==> config.mk <==
export PLATFORM = ihp-sg13g2
export DESIGN_NAME = float_sqrt_core
export DESIGN_NICKNAME = d
export VERILOG_FILES = /design/src/rtl/float_sqrt_core.sv
export SDC_FILE = /design/constraint.sdc
export NUM_CORES = 1
export LEC_CHECK = 0
export ABC_CLOCK_PERIOD_IN_PS = 5800
export BUFFER_PORTS_ARGS = -buffer_cell sg13g2_buf_4
export CAP_MARGIN = 15
export CORE_MARGIN = 35
export CORE_UTILIZATION = 47
export CTS_BUF_LIST = sg13g2_buf_16
export CTS_CLUSTER_SIZE = 7
export DETAILED_ROUTE_END_ITERATION = 8
export GPL_TIMING_DRIVEN = 0
export PLACE_DENSITY = 0.66
export SLEW_MARGIN = 10
export SYNTH_ARGS = -nofsm -noshare
export SYNTH_HDL_FRONTEND = slang
export SYNTH_SLANG_ARGS = --single-unit
==> constraint.sdc <==
create_clock -name clk -period 5.8 [get_ports clk]
set_clock_uncertainty 0.05 [all_clocks]
set_input_delay 0.87 -clock clk [delete_from_list [all_inputs] [get_ports clk]]
set_output_delay 0.87 -clock clk [all_outputs]
set_load 0.05 [all_outputs]
==> src/rtl/float_sqrt_core.sv <==
// float_sqrt_core
//   Single-precision (binary32) square root, start/done handshake, fixed
//   28-cycle latency from the start cycle to the done pulse for every operand.
//   Restoring digit recurrence, one result bit per cycle (24 + guard), then
//   round-to-nearest-even using guard and a sticky bit from the remainder.
// Ports:
//   clk        clock, rising edge
//   rst        synchronous active-high reset
//   start      request pulse, op sampled in the same cycle (ignored when busy)
//   op         operand
//   busy       operation in flight (UNPACK..DONE)
//   done       one-cycle pulse, res/underflow/exception valid
//   res        result, held until the next done
//   overflow   constant 0
//   underflow  subnormal operand flushed to signed zero
//   exception  invalid operation, NaN result
module float_sqrt_core #(
   parameter int DATA_W = 32
) (
   input  logic              clk,
   input  logic              rst,
   input  logic              start,
   input  logic [DATA_W-1:0] op,
   output logic              busy,
   output logic              done,
   output logic [DATA_W-1:0] res,
   output logic              overflow,
   output logic              underflow,
   output logic              exception
);

   typedef enum logic [2:0] {IDLE, UNPACK, ITER, ROUND, DONE} state_t;

   state_t      state, nxt;
   logic [31:0] op_q;
   logic [4:0]  cnt;
   logic [49:0] rad;      // radicand bit pairs, consumed from the top
   logic [27:0] rem;      // partial remainder
   logic [24:0] q;        // root bits, q[0] is the guard bit
   logic [7:0]  exp_q;    // result exponent minus one (hidden bit adds it back)
   logic        spec, spec_exc, spec_unf;
   logic [31:0] spec_res;

   // ---------------- state register ----------------
   always_ff @(posedge clk) begin
      if (rst) state <= IDLE;
      else     state <= nxt;
   end

   // ---------------- next state ----------------
   always_comb begin
      nxt = state;
      case (state)
         IDLE:    if (start) nxt = UNPACK;
         UNPACK:  nxt = ITER;
         ITER:    if (cnt == 5'd24) nxt = ROUND;
         ROUND:   nxt = DONE;
         DONE:    nxt = IDLE;
         default: nxt = IDLE;
      endcase
   end

   // ---------------- outputs ----------------
   always_comb begin
      busy     = (state != IDLE);
      done     = (state == DONE);
      overflow = 1'b0;
   end

   // ---------------- unpack ----------------
   // Biased result exponent is floor((E+127)/2); the low bit of E+127 is the
   // parity of the unbiased exponent, i.e. whether the radicand doubles.
   logic [7:0]  u_e;
   logic [22:0] u_m;
   logic [8:0]  u_sum;
   logic [24:0] u_rad;
   assign u_e   = op_q[30:23];
   assign u_m   = op_q[22:0];
   assign u_sum = {1'b0, u_e} + 9'd127;
   assign u_rad = u_sum[0] ? {1'b1, u_m, 1'b0} : {1'b0, 1'b1, u_m};

   // ---------------- recurrence step ----------------
   logic [27:0] it_rem_t, it_trial, it_diff;
   logic        it_ge;
   assign it_rem_t = {rem[25:0], rad[49:48]};
   assign it_trial = {1'b0, q, 2'b01};
   assign it_ge    = (it_rem_t >= it_trial);
   assign it_diff  = it_rem_t - it_trial;

   // ---------------- rounding ----------------
   // Adding the 24-bit significand (hidden bit included) onto exponent-1
   // restores the exponent; a rounding carry-out ripples into the exponent,
   // which is exactly the renormalisation.
   logic        rn_sticky, rn_inc;
   logic [31:0] rn_res;
   assign rn_sticky = |rem;
   assign rn_inc    = q[0] & (rn_sticky | q[1]);
   assign rn_res    = {1'b0, exp_q, 23'd0} + {8'd0, q[24:1]} + {31'd0, rn_inc};

   // ---------------- datapath ----------------
   always_ff @(posedge clk) begin
      if (rst) begin
         op_q      <= '0;
         cnt       <= '0;
         rad       <= '0;
         rem       <= '0;
         q         <= '0;
         exp_q     <= '0;
         spec      <= 1'b0;
         spec_exc  <= 1'b0;
         spec_unf  <= 1'b0;
         spec_res  <= '0;
         res       <= '0;
         underflow <= 1'b0;
         exception <= 1'b0;
      end else begin
         case (state)
            IDLE: if (start) op_q <= op;
            UNPACK: begin
               cnt   <= '0;
               rem   <= '0;
               q     <= '0;
               rad   <= {u_rad, 25'd0};
               exp_q <= u_sum[8:1] - 8'd1;
               spec_exc <= 1'b0;
               spec_unf <= 1'b0;
               spec_res <= '0;
               spec     <= 1'b1;
               if (u_e == 8'hFF && u_m != '0) begin
                  spec_res <= 32'h7FC00000;
                  spec_exc <= 1'b1;
               end else if (u_e == 8'h00 && u_m == '0) begin
                  spec_res <= op_q;
               end else if (u_e == 8'h00) begin
                  // subnormal checked before sign: flushes to signed zero
                  spec_res <= {op_q[31], 31'd0};
                  spec_unf <= 1'b1;
               end else if (op_q[31]) begin
                  spec_res <= 32'h7FC00000;
                  spec_exc <= 1'b1;
               end else if (u_e == 8'hFF) begin
                  spec_res <= 32'h7F800000;
               end else begin
                  spec <= 1'b0;
               end
            end
            ITER: begin
               rem <= it_ge ? it_diff : it_rem_t;
               q   <= {q[23:0], it_ge};
               rad <= {rad[47:0], 2'b00};
               cnt <= cnt + 5'd1;
            end
            ROUND: begin
               res       <= spec ? spec_res : rn_res;
               exception <= spec_exc;
               underflow <= spec_unf;
            end
            default: ;
         endcase
      end
   end

endmodule

Yosys cells after proc, flatten, opt, wreduce, memory -nomap -nowiden:

Cells that the tools add are included.

* memory bits (writable): 0
* input port bits: 35
* bits in read-only memories: 0
* memories: 0
* latch bits: 0
* bits in registers: 220
* logic and storage cells: 69

* shifts and indexed selects: 0
* mux-type cells: 27
* bitwise logic cells: 2
* add/sub/neg operators: 6
* equal/unequal tests: 8
* reduce and logical (&&, ||, !) cells: 11
* div/mod/pow operators: 0
* $lt $le $gt $ge: 1
* multipliers: 0

Operators with widths (number)
* 2-to-1 mux 32 bit: 4
* one-hot mux 50 bit (2 select lines): 1
* 2-to-1 mux 31 bit: 2
* one-hot mux 28 bit (2 select lines): 1
* one-hot mux 25 bit (2 select lines): 1
* adder 31 x 24 -> 32 bit: 1
* adder 32 x 1 -> 32 bit: 1
* greater-or-equal comparator 28 x 27 -> 1 bit: 1
* 2-to-1 mux 28 bit: 1
* OR reduction 28 bit: 1
* subtractor 28 x 27 -> 28 bit: 1
* 2-to-1 mux 25 bit: 1
* zero test 23 bit: 1
* nonzero test 23 bit: 1
* 2-to-1 mux 1 bit: 12
* one-hot mux 3 bit (4 select lines): 1
* one-hot mux 5 bit (2 select lines): 1
* adder 8 x 7 -> 9 bit, second input constant: 1
* == test 8 bit, second input constant: 1
* zero test 8 bit: 1
* subtractor 8 x 1 -> 8 bit, second input constant: 1
* == test 3 x 2 -> 1 bit, second input constant: 2
* 2-to-1 mux 3 bit: 2
* adder 5 x 1 -> 5 bit, second input constant: 1
* 11 further kinds: 14

Depth between registers and ports, before layout:

Gate-level depths: netlist of run 1.

* depth after elaboration: 6
* mapped depth: 16

Least setup slack after synthesis of run 1:

No wires, ideal clock.

* path type: reg-to-reg
* from: register rad[48]
* to: register rem[1]
* cell stages (with the launch flop): 16
* setup slack: 3722 ps
* required time: 5625 ps
* arrival: 1903 ps
* path through: dfrbpq_1 buf_4 or2_1 a21o_1 a21o_1 a221oi_1 a21oi_2 or3_1 a221oi_1 and2_1 a21o_2 buf_8 nand3_1 buf_2 mux2_1 nand3_1

* word-level cells in the longest chain between the ends: 3
* elaborated cells on any way between the ends: 4
* those cells by class: 1 x add/sub; 1 x order compare; 2 x mux

Ends and longest elaborated chain
* from (decl): line 37 `logic [49:0] rad;`
* from (signal assigned): line 123 `rad <= {u_rad, 25'd0};`
* from (signal assigned): line 150 `rad <= {rad[47:0], 2'b00};`
* subtractor 28 x 27 -> 28 bit or greater-or-equal comparator 28 x 27 -> 1 bit (tied branches): line 88, 87
* 2-to-1 mux 28 bit (*): line 148 `rem <= it_ge ? it_diff : it_rem_t;`
* one-hot mux 28 bit (2 select lines) (*): line 117 `case (state)`
* to (signal assigned): line 148
* to (decl): line 38 `logic [27:0] rem;`

Every way passes the cells marked *; elsewhere a longest branch is shown, timed or not.
A chain may end at the register's enable or synchronous reset.

Final worst setup path of run 1:

* from: register q[4]
* to: register rem[24]

* word-level cells in the longest chain between the ends: 3
* elaborated cells on any way between the ends: 4
* those cells by class: 1 x add/sub; 1 x order compare; 2 x mux

Ends and longest elaborated chain
* from (decl): line 39 `logic [24:0] q;`
* from (signal assigned): line 149 `q <= {q[23:0], it_ge};`
* subtractor 28 x 27 -> 28 bit or greater-or-equal comparator 28 x 27 -> 1 bit (tied branches): line 88, 87
* 2-to-1 mux 28 bit (*): line 148
* one-hot mux 28 bit (2 select lines) (*): line 117

Marked as above.

==> flow_summary.toml, run 1 <==
[critical_path]
timing_worst_setup_path_type = "flop to flop"
worst-path-max-fanout = 8
critical_path.top_delay_family = "buffers and inverters"
number_of_buffer_and_inverter_stages_on_the_critical_path = 6
timing.critical_path.required_ns = 5.92
critical-path-max-stage-delay_ns = 0.37
critPathSlowestCell = "sg13g2_a221oi_1"
critical_path.cell_chain = "buf_4, buf_1, nand2b_1, and3_1, a221oi_1, a21oi_2, nor4_1, nor3_2, a21o_2, a21oi_1, or2_1, buf_8, buf_1, buf_4, buf_1, o21ai_1, nand3_1"
crit_path_end_kind = "flop"
startpoint_type = "flop"
worst-endpoint-arrival_ns = 3.26
crit_path_frequent_cell = "sg13g2_buf_1"

[sta]
grt_setup_unrepaired = "false"
worstMarginPinSlew_ns = 0.4216
final.period_utilization = 0.5412
final_period_minus_worst_setup_slack_ns = 3.139
setup_viol = 0
totalNegativeSetupSlack_ns = 0
timing.final.hold_violations = 0
max_slew_margin = 0.8319
fanout_violations = 1
timing_max_transition_violations_final = 0
achievable_clock_frequency_mhz = 318.6

[floorplan]
floorplan.initialDensity = 0.4781
dieArea_mm2 = 0.07267
io_pins = 72
rows = 52
taps = 0
die-height_um = 269.6
die_w_um = 269.6
core_region_area_mm2 = 0.03915

[synth]
syn-cell-area_mm2 = 0.01872
most_common_cell_in_the_netlist = "sg13g2_nand2_1"
synth_mux_area_frac = 0.002908
synthDistinctLibCells = 40
synth_cells = 1320
synth_commonest_cells = "sg13g2_nand2_1 (223), sg13g2_dfrbpq_1 (165), sg13g2_a21oi_1 (139), sg13g2_nor2_1 (118), sg13g2_o21ai_1 (92)"
ys_seq_elements = 165
synth_top_cells_by_area = "sg13g2_dfrbpq_1 (43%), sg13g2_nand2_1 (8.6%), sg13g2_a21oi_1 (6.7%), sg13g2_nor2_1 (4.6%), sg13g2_o21ai_1 (4.5%)"
synth_largest_area_cell = "sg13g2_dfrbpq_1"
synth.yosys.seq_area_share = 0.4319
yosys_warnings = 1
synth_comb_area_leader = "simple AND/OR/NAND/NOR gates"
ys_dominant_reg_cell = "sg13g2_dfrbpq_1"
yosysTopAreaCellShare = 0.4319
synth-compound-area-share = 0.1742
post_synth.cell_area_avg_um2 = 14.18
synth_simple_gate_area_share = 0.2701
post_synth_xor_area_fraction = 0.04420

[drt]
avgViaCountPerCell = 5.961
route.vias.total = 10080
detail_route.wl_per_cell_um = 27.02
post-route-drc-count = 0
drt_iter0_drc = 632
drtAntennaViolNets = 0
detail_route.wirelength_um = 45700
drt_pre_antenna_iters = 4

[clocking]
tritoncts = "built"
root_buffer = "sg13g2_buf_16"
hold_buffers = 0
cts-htree-levels = 5
cts_buffers = 49
clock_pin_slew_on_the_worst_setup_and_hold_paths_ns = 0.02
clk-insertion-delay-late_ns = 0.30
cts_num_sinks = 165
clk_path_buf_depth = 3
cts_repair_resize_count = 0
post-cts-setup-buffers = 0

[pwr]
cellLeakagePower_nw = 1106
total_power_mw = 4.857
worst_ir_drop_vdd_mv = 5.962
cellPowerDensity_mw_per_mm2 = 204.3

[final_layout]
post_route_cells_drive_above_1_share = 0.1094
finalNetCount = 1723
final_core_util = 0.6073
n_antenna_cell = 0
area_taken_by_flip_flops_and_latches_mm2 = 0.008083
multi_input_comb_area_mm2 = 0.009199
num-fill-cells = 2141
finalNonFillerCells = 1691
signed_area_change_from_the_synthesized_netlist_to_the_final_layout_pct = 27.02

[grt]
grt_first_pass_wirelength_um = 70330
groute.usage.overall = 0.08285
antenna_found_initial = 0
grt.overflow.total = 0
grt_start_max_net_pins = 17
grt_pass1_vias = 10010

[outcome]
result_of_the_run = "finished, violations left"
failing_checks = "max-fanout violations"

[placement]
global_placer_s_final_weighted_congestion = 0.5031
place.detailed.instances = 1637
place_hpwl_um = 36180
buffer_ports.inserted = 70

[hold_path]
timing.hold.worst.class = "flop to flop"

[run]
max_capacitance_violation_count = 0
layout make-up:
type                            instances  share of cell area
Timing Repair Buffer                  153             0.06807
Buffer                                128             0.05120
Multi-Input combinational cell        988              0.3869
Inverter                               37            0.008623
Tie cell                              166             0.05067
Sequential cell                       165              0.3399
Clock inverter                          5            0.001145
Clock buffer                           49             0.09348
tightest hold or removal path: stages, from the launching register on:
cell	delay (ns)
sg13g2_dfrbpq_1	0.17
sg13g2_nand2_1	0.04
sg13g2_a21oi_1	0.05
metal layers:
metal / track usage / routed length [um]
Metal5: 0 / 16
Metal3: 0.1267 / 19400
Metal2: 0.2092 / 23700
Metal4: 0.004074 / 2579
final timing paths:
check,start,endpoint,slack (ns),depth (start not counted)
hold reg to reg,rad[30],rad[32],0.24,2
setup reg to reg,q[4],rem[24],2.66,17
hold / removal,rad[30],rad[32],0.24,2
setup / recovery,q[4],rem[24],2.66,17
through the flow:
step / hold WS, ns / instance area (um^2) / worst slack [ns]
final: 0.2351 / 23780 / 2.661
after CTS: 0.2397 / 23780 / 2.736
after global placement: 0.2253 / 20930 / 3.306
after global routing: 0.2251 / 23780 / 2.459
after floorplan: 0.2119 / 19910 / 3.722
after detailed placement: 0.2311 / 21530 / 2.761
kinds of logic after synthesis:
| kind of cell | after synthesis |
|---|---|
| muxes | 3 |
| buffers and inverters | 165 |
| other | 2 |
| and+or+nand+nor | 600 |
| xor gates and xnor gates | 57 |
| DFF | 165 |
| AOI/OAI and AO/OA | 328 |
registers in the layout, indices dropped and copies added (netlist names):
name / flops
cnt: 5
exception: 1
exp_q: 8
op_q: 32
q: 25
rad: 25
rem: 28
res: 32
spec: 1
spec_res: 3
spec_unf: 1
state: 3
underflow: 1
placed cells by master, fill, tap and decap left out, drive strengths merged, types with 38 or more instances in the layout:
cell    count
inv        42
nand3      45
a22oi      55
buf       330
xnor2      38
nor2      119
nor2b      54
o21ai      92
nand2     223
tiehi     165
dfrbpq    165
a21oi     142
where the power goes:
part	total [mW]	switching, mW	internal (mW)
Combinational	1.48	0.821	0.663
Sequential	1.68	0.0283	1.65
Clock	1.69	0.466	1.23
Total	4.86	1.32	3.54
No activity file was read; power rests on OpenSTA's default activity.
==> inputs of run 2 (changes only) <==
ABC_CLOCK_PERIOD_IN_PS = 3100   (was 5800)
clock period = 3.1 ns   (was 5.8 ns; I/O delays follow)
==> run 2 against run 1 <==
The run still ends with max-fanout violations unresolved. Clock power is 88% higher. Register-to-register slack worse by 2.4 ns. Via count hardly changed. Sequential cell count stayed put. Sequential power is 87% higher. Cell area is 0.13% higher. Final cell count is 0.18% higher. Largest cell class unchanged.
==> flow_summary.toml, run 2 (synthesis gave the netlist of run 1 again) <==
[placement]
buffer_ports.inserted = 70
dp_worst_setup_slack_ns = 0.06085
place_hpwl_um = 36180
global_placer_s_final_weighted_congestion = 0.5031
place.detailed.instances = 1637

[grt]
grt_pass1_vias = 10010
use_metal2 = 0.2092
groute.usage.overall = 0.08285
use_metal3 = 0.1267
global_route.usage.metal4 = 0.004074
grt_start_max_net_pins = 17
gr-max-usage-layer = "Metal2"
antenna_found_initial = 0
grt.overflow.total = 0
grt_first_pass_wirelength_um = 70330

[drt]
drt_pre_antenna_iters = 9
post-route-drc-count = 0
detail_route.wirelength_um = 45750
drt_iter0_drc = 631
avgViaCountPerCell = 5.952
route.vias.total = 10080
drtAntennaViolNets = 0
detail_route.wl_per_cell_um = 27.01

[run]
max_capacitance_violation_count = 0

[sta]
max_slew_margin = 0.8632
achievable_clock_frequency_mhz = 352.5
setup_viol = 0
final_period_minus_worst_setup_slack_ns = 2.837
worstMarginPinSlew_ns = 0.3429
fanout_violations = 1
hold_ws_ns = 0.2361
timing_max_transition_violations_final = 0
timing.final.hold_violations = 0
grt_setup_unrepaired = "false"
totalNegativeSetupSlack_ns = 0
final.period_utilization = 0.9152
postLayoutSetupSlackWorst_ns = 0.2628

[final_layout]
finalNetCount = 1726
multi_input_comb_area_mm2 = 0.009199
num-fill-cells = 2139
commonest_cells_after_routing_fill_and_taps_aside = "sg13g2_nand2_1 (223), sg13g2_dfrbpq_1 (165), sg13g2_tiehi (165)"
area_taken_by_flip_flops_and_latches_mm2 = 0.008083
n_antenna_cell = 0
finalNonFillerCells = 1694
post_route_cells_drive_above_1_share = 0.1122
signed_area_change_from_the_synthesized_netlist_to_the_final_layout_pct = 27.19
largest_registers = "op_q x32, res x32, rem x28"
final_common_cell = "sg13g2_nand2_1"

[floorplan]
die_w_um = 269.6
taps = 0
die-height_um = 269.6
core_region_area_mm2 = 0.03915
dieArea_mm2 = 0.07267
io_pins = 72
floorplan.initialDensity = 0.4781
rows = 52

[clocking]
tritoncts = "built"
root_buffer = "sg13g2_buf_16"
clk-insertion-delay-late_ns = 0.30
cts-htree-levels = 5
hold_buffers = 0
clock_pin_slew_on_the_worst_setup_and_hold_paths_ns = 0.02
cts_num_sinks = 165
clk_path_buf_depth = 3
cts_buffers = 49

[outcome]
result_of_the_run = "finished, violations left"
failing_checks = "max-fanout violations"

[critical_path]
startpoint_type = "flop"
timing.critical_path.required_ns = 3.22
crit_path_end_kind = "flop"
timing_worst_setup_path_type = "flop to flop"
worst-path-max-fanout = 8
worst-endpoint-arrival_ns = 2.96

[pwr]
worst_ir_drop_vdd_mv = 11.13
cellPowerDensity_mw_per_mm2 = 382.9
total_power_mw = 9.116
cellLeakagePower_nw = 1105

[hold_path]
timing.hold.worst.class = "flop to flop"
-- run 2: worst max-delay path, stage by stage (launching register included) --
cell	delay [ns]
sg13g2_dfrbpq_1	0.18
sg13g2_buf_8	0.07
sg13g2_buf_1	0.18
sg13g2_nor2b_1	0.12
sg13g2_a221oi_1	0.21
sg13g2_a221oi_1	0.18
sg13g2_o21ai_1	0.11
sg13g2_nand4_1	0.20
sg13g2_nor4_2	0.21
sg13g2_nor3_2	0.10
sg13g2_a21o_2	0.16
sg13g2_a21oi_1	0.13
sg13g2_or2_1	0.13
sg13g2_buf_8	0.08
sg13g2_buf_2	0.14
sg13g2_buf_4	0.14
sg13g2_buf_2	0.15
sg13g2_o21ai_1	0.10
sg13g2_nand3_1	0.06
-- run 2: report_power, final --
part | switching, mW | total [mW] | internal [mW]
registers | 0.0528 | 3.14 | 3.09
clock network | 0.874 | 3.17 | 2.29
logic | 1.54 | 2.81 | 1.26
-- run 2: layout make-up --
cell class / instances / share of cell area
plain buffers: 128 / 0.05114
clock buffers: 49 / 0.09335
clock inverters: 5 / 0.001143
inverters: 37 / 0.008611
multi-input cells: 988 / 0.3864
flip-flops and latches: 165 / 0.3395
tie cells: 166 / 0.05060
repair buffers: 156 / 0.06927
-- run 2: final timing paths --
path | depth (start not counted) | slack (ns) | startpoint | end
setup / recovery | 18 | 0.26 | q[13] | rem[24]
hold / removal | 2 | 0.24 | rad[30] | rad[32]
setup reg to reg | 18 | 0.26 | q[13] | rem[24]
hold reg to reg | 2 | 0.24 | rad[30] | rad[32]
-- run 2: stage by stage --
| step | area, um^2 | utilization |
|---|---|---|
| after floorplan | 19910 | - |
| after global placement | 20930 | 0.5344 |
| after detailed placement | 21530 | 0.5498 |
| after CTS | 23780 | 0.6073 |
| after global routing | 23810 | 0.6081 |
| final | 23810 | 0.6081 |
-- run 2: metal layers --
metal / wire [um] / part of all wire
Metal2: 23850 / 0.52
Metal3: 19370 / 0.42
Metal4: 2492 / 0.054
Metal5: 36 / 0.00079
-- run 2: timing repair --
action	CTS	global route
setup endpoints to repair	0	14
setup buffers	0	3
resized for setup	0	4
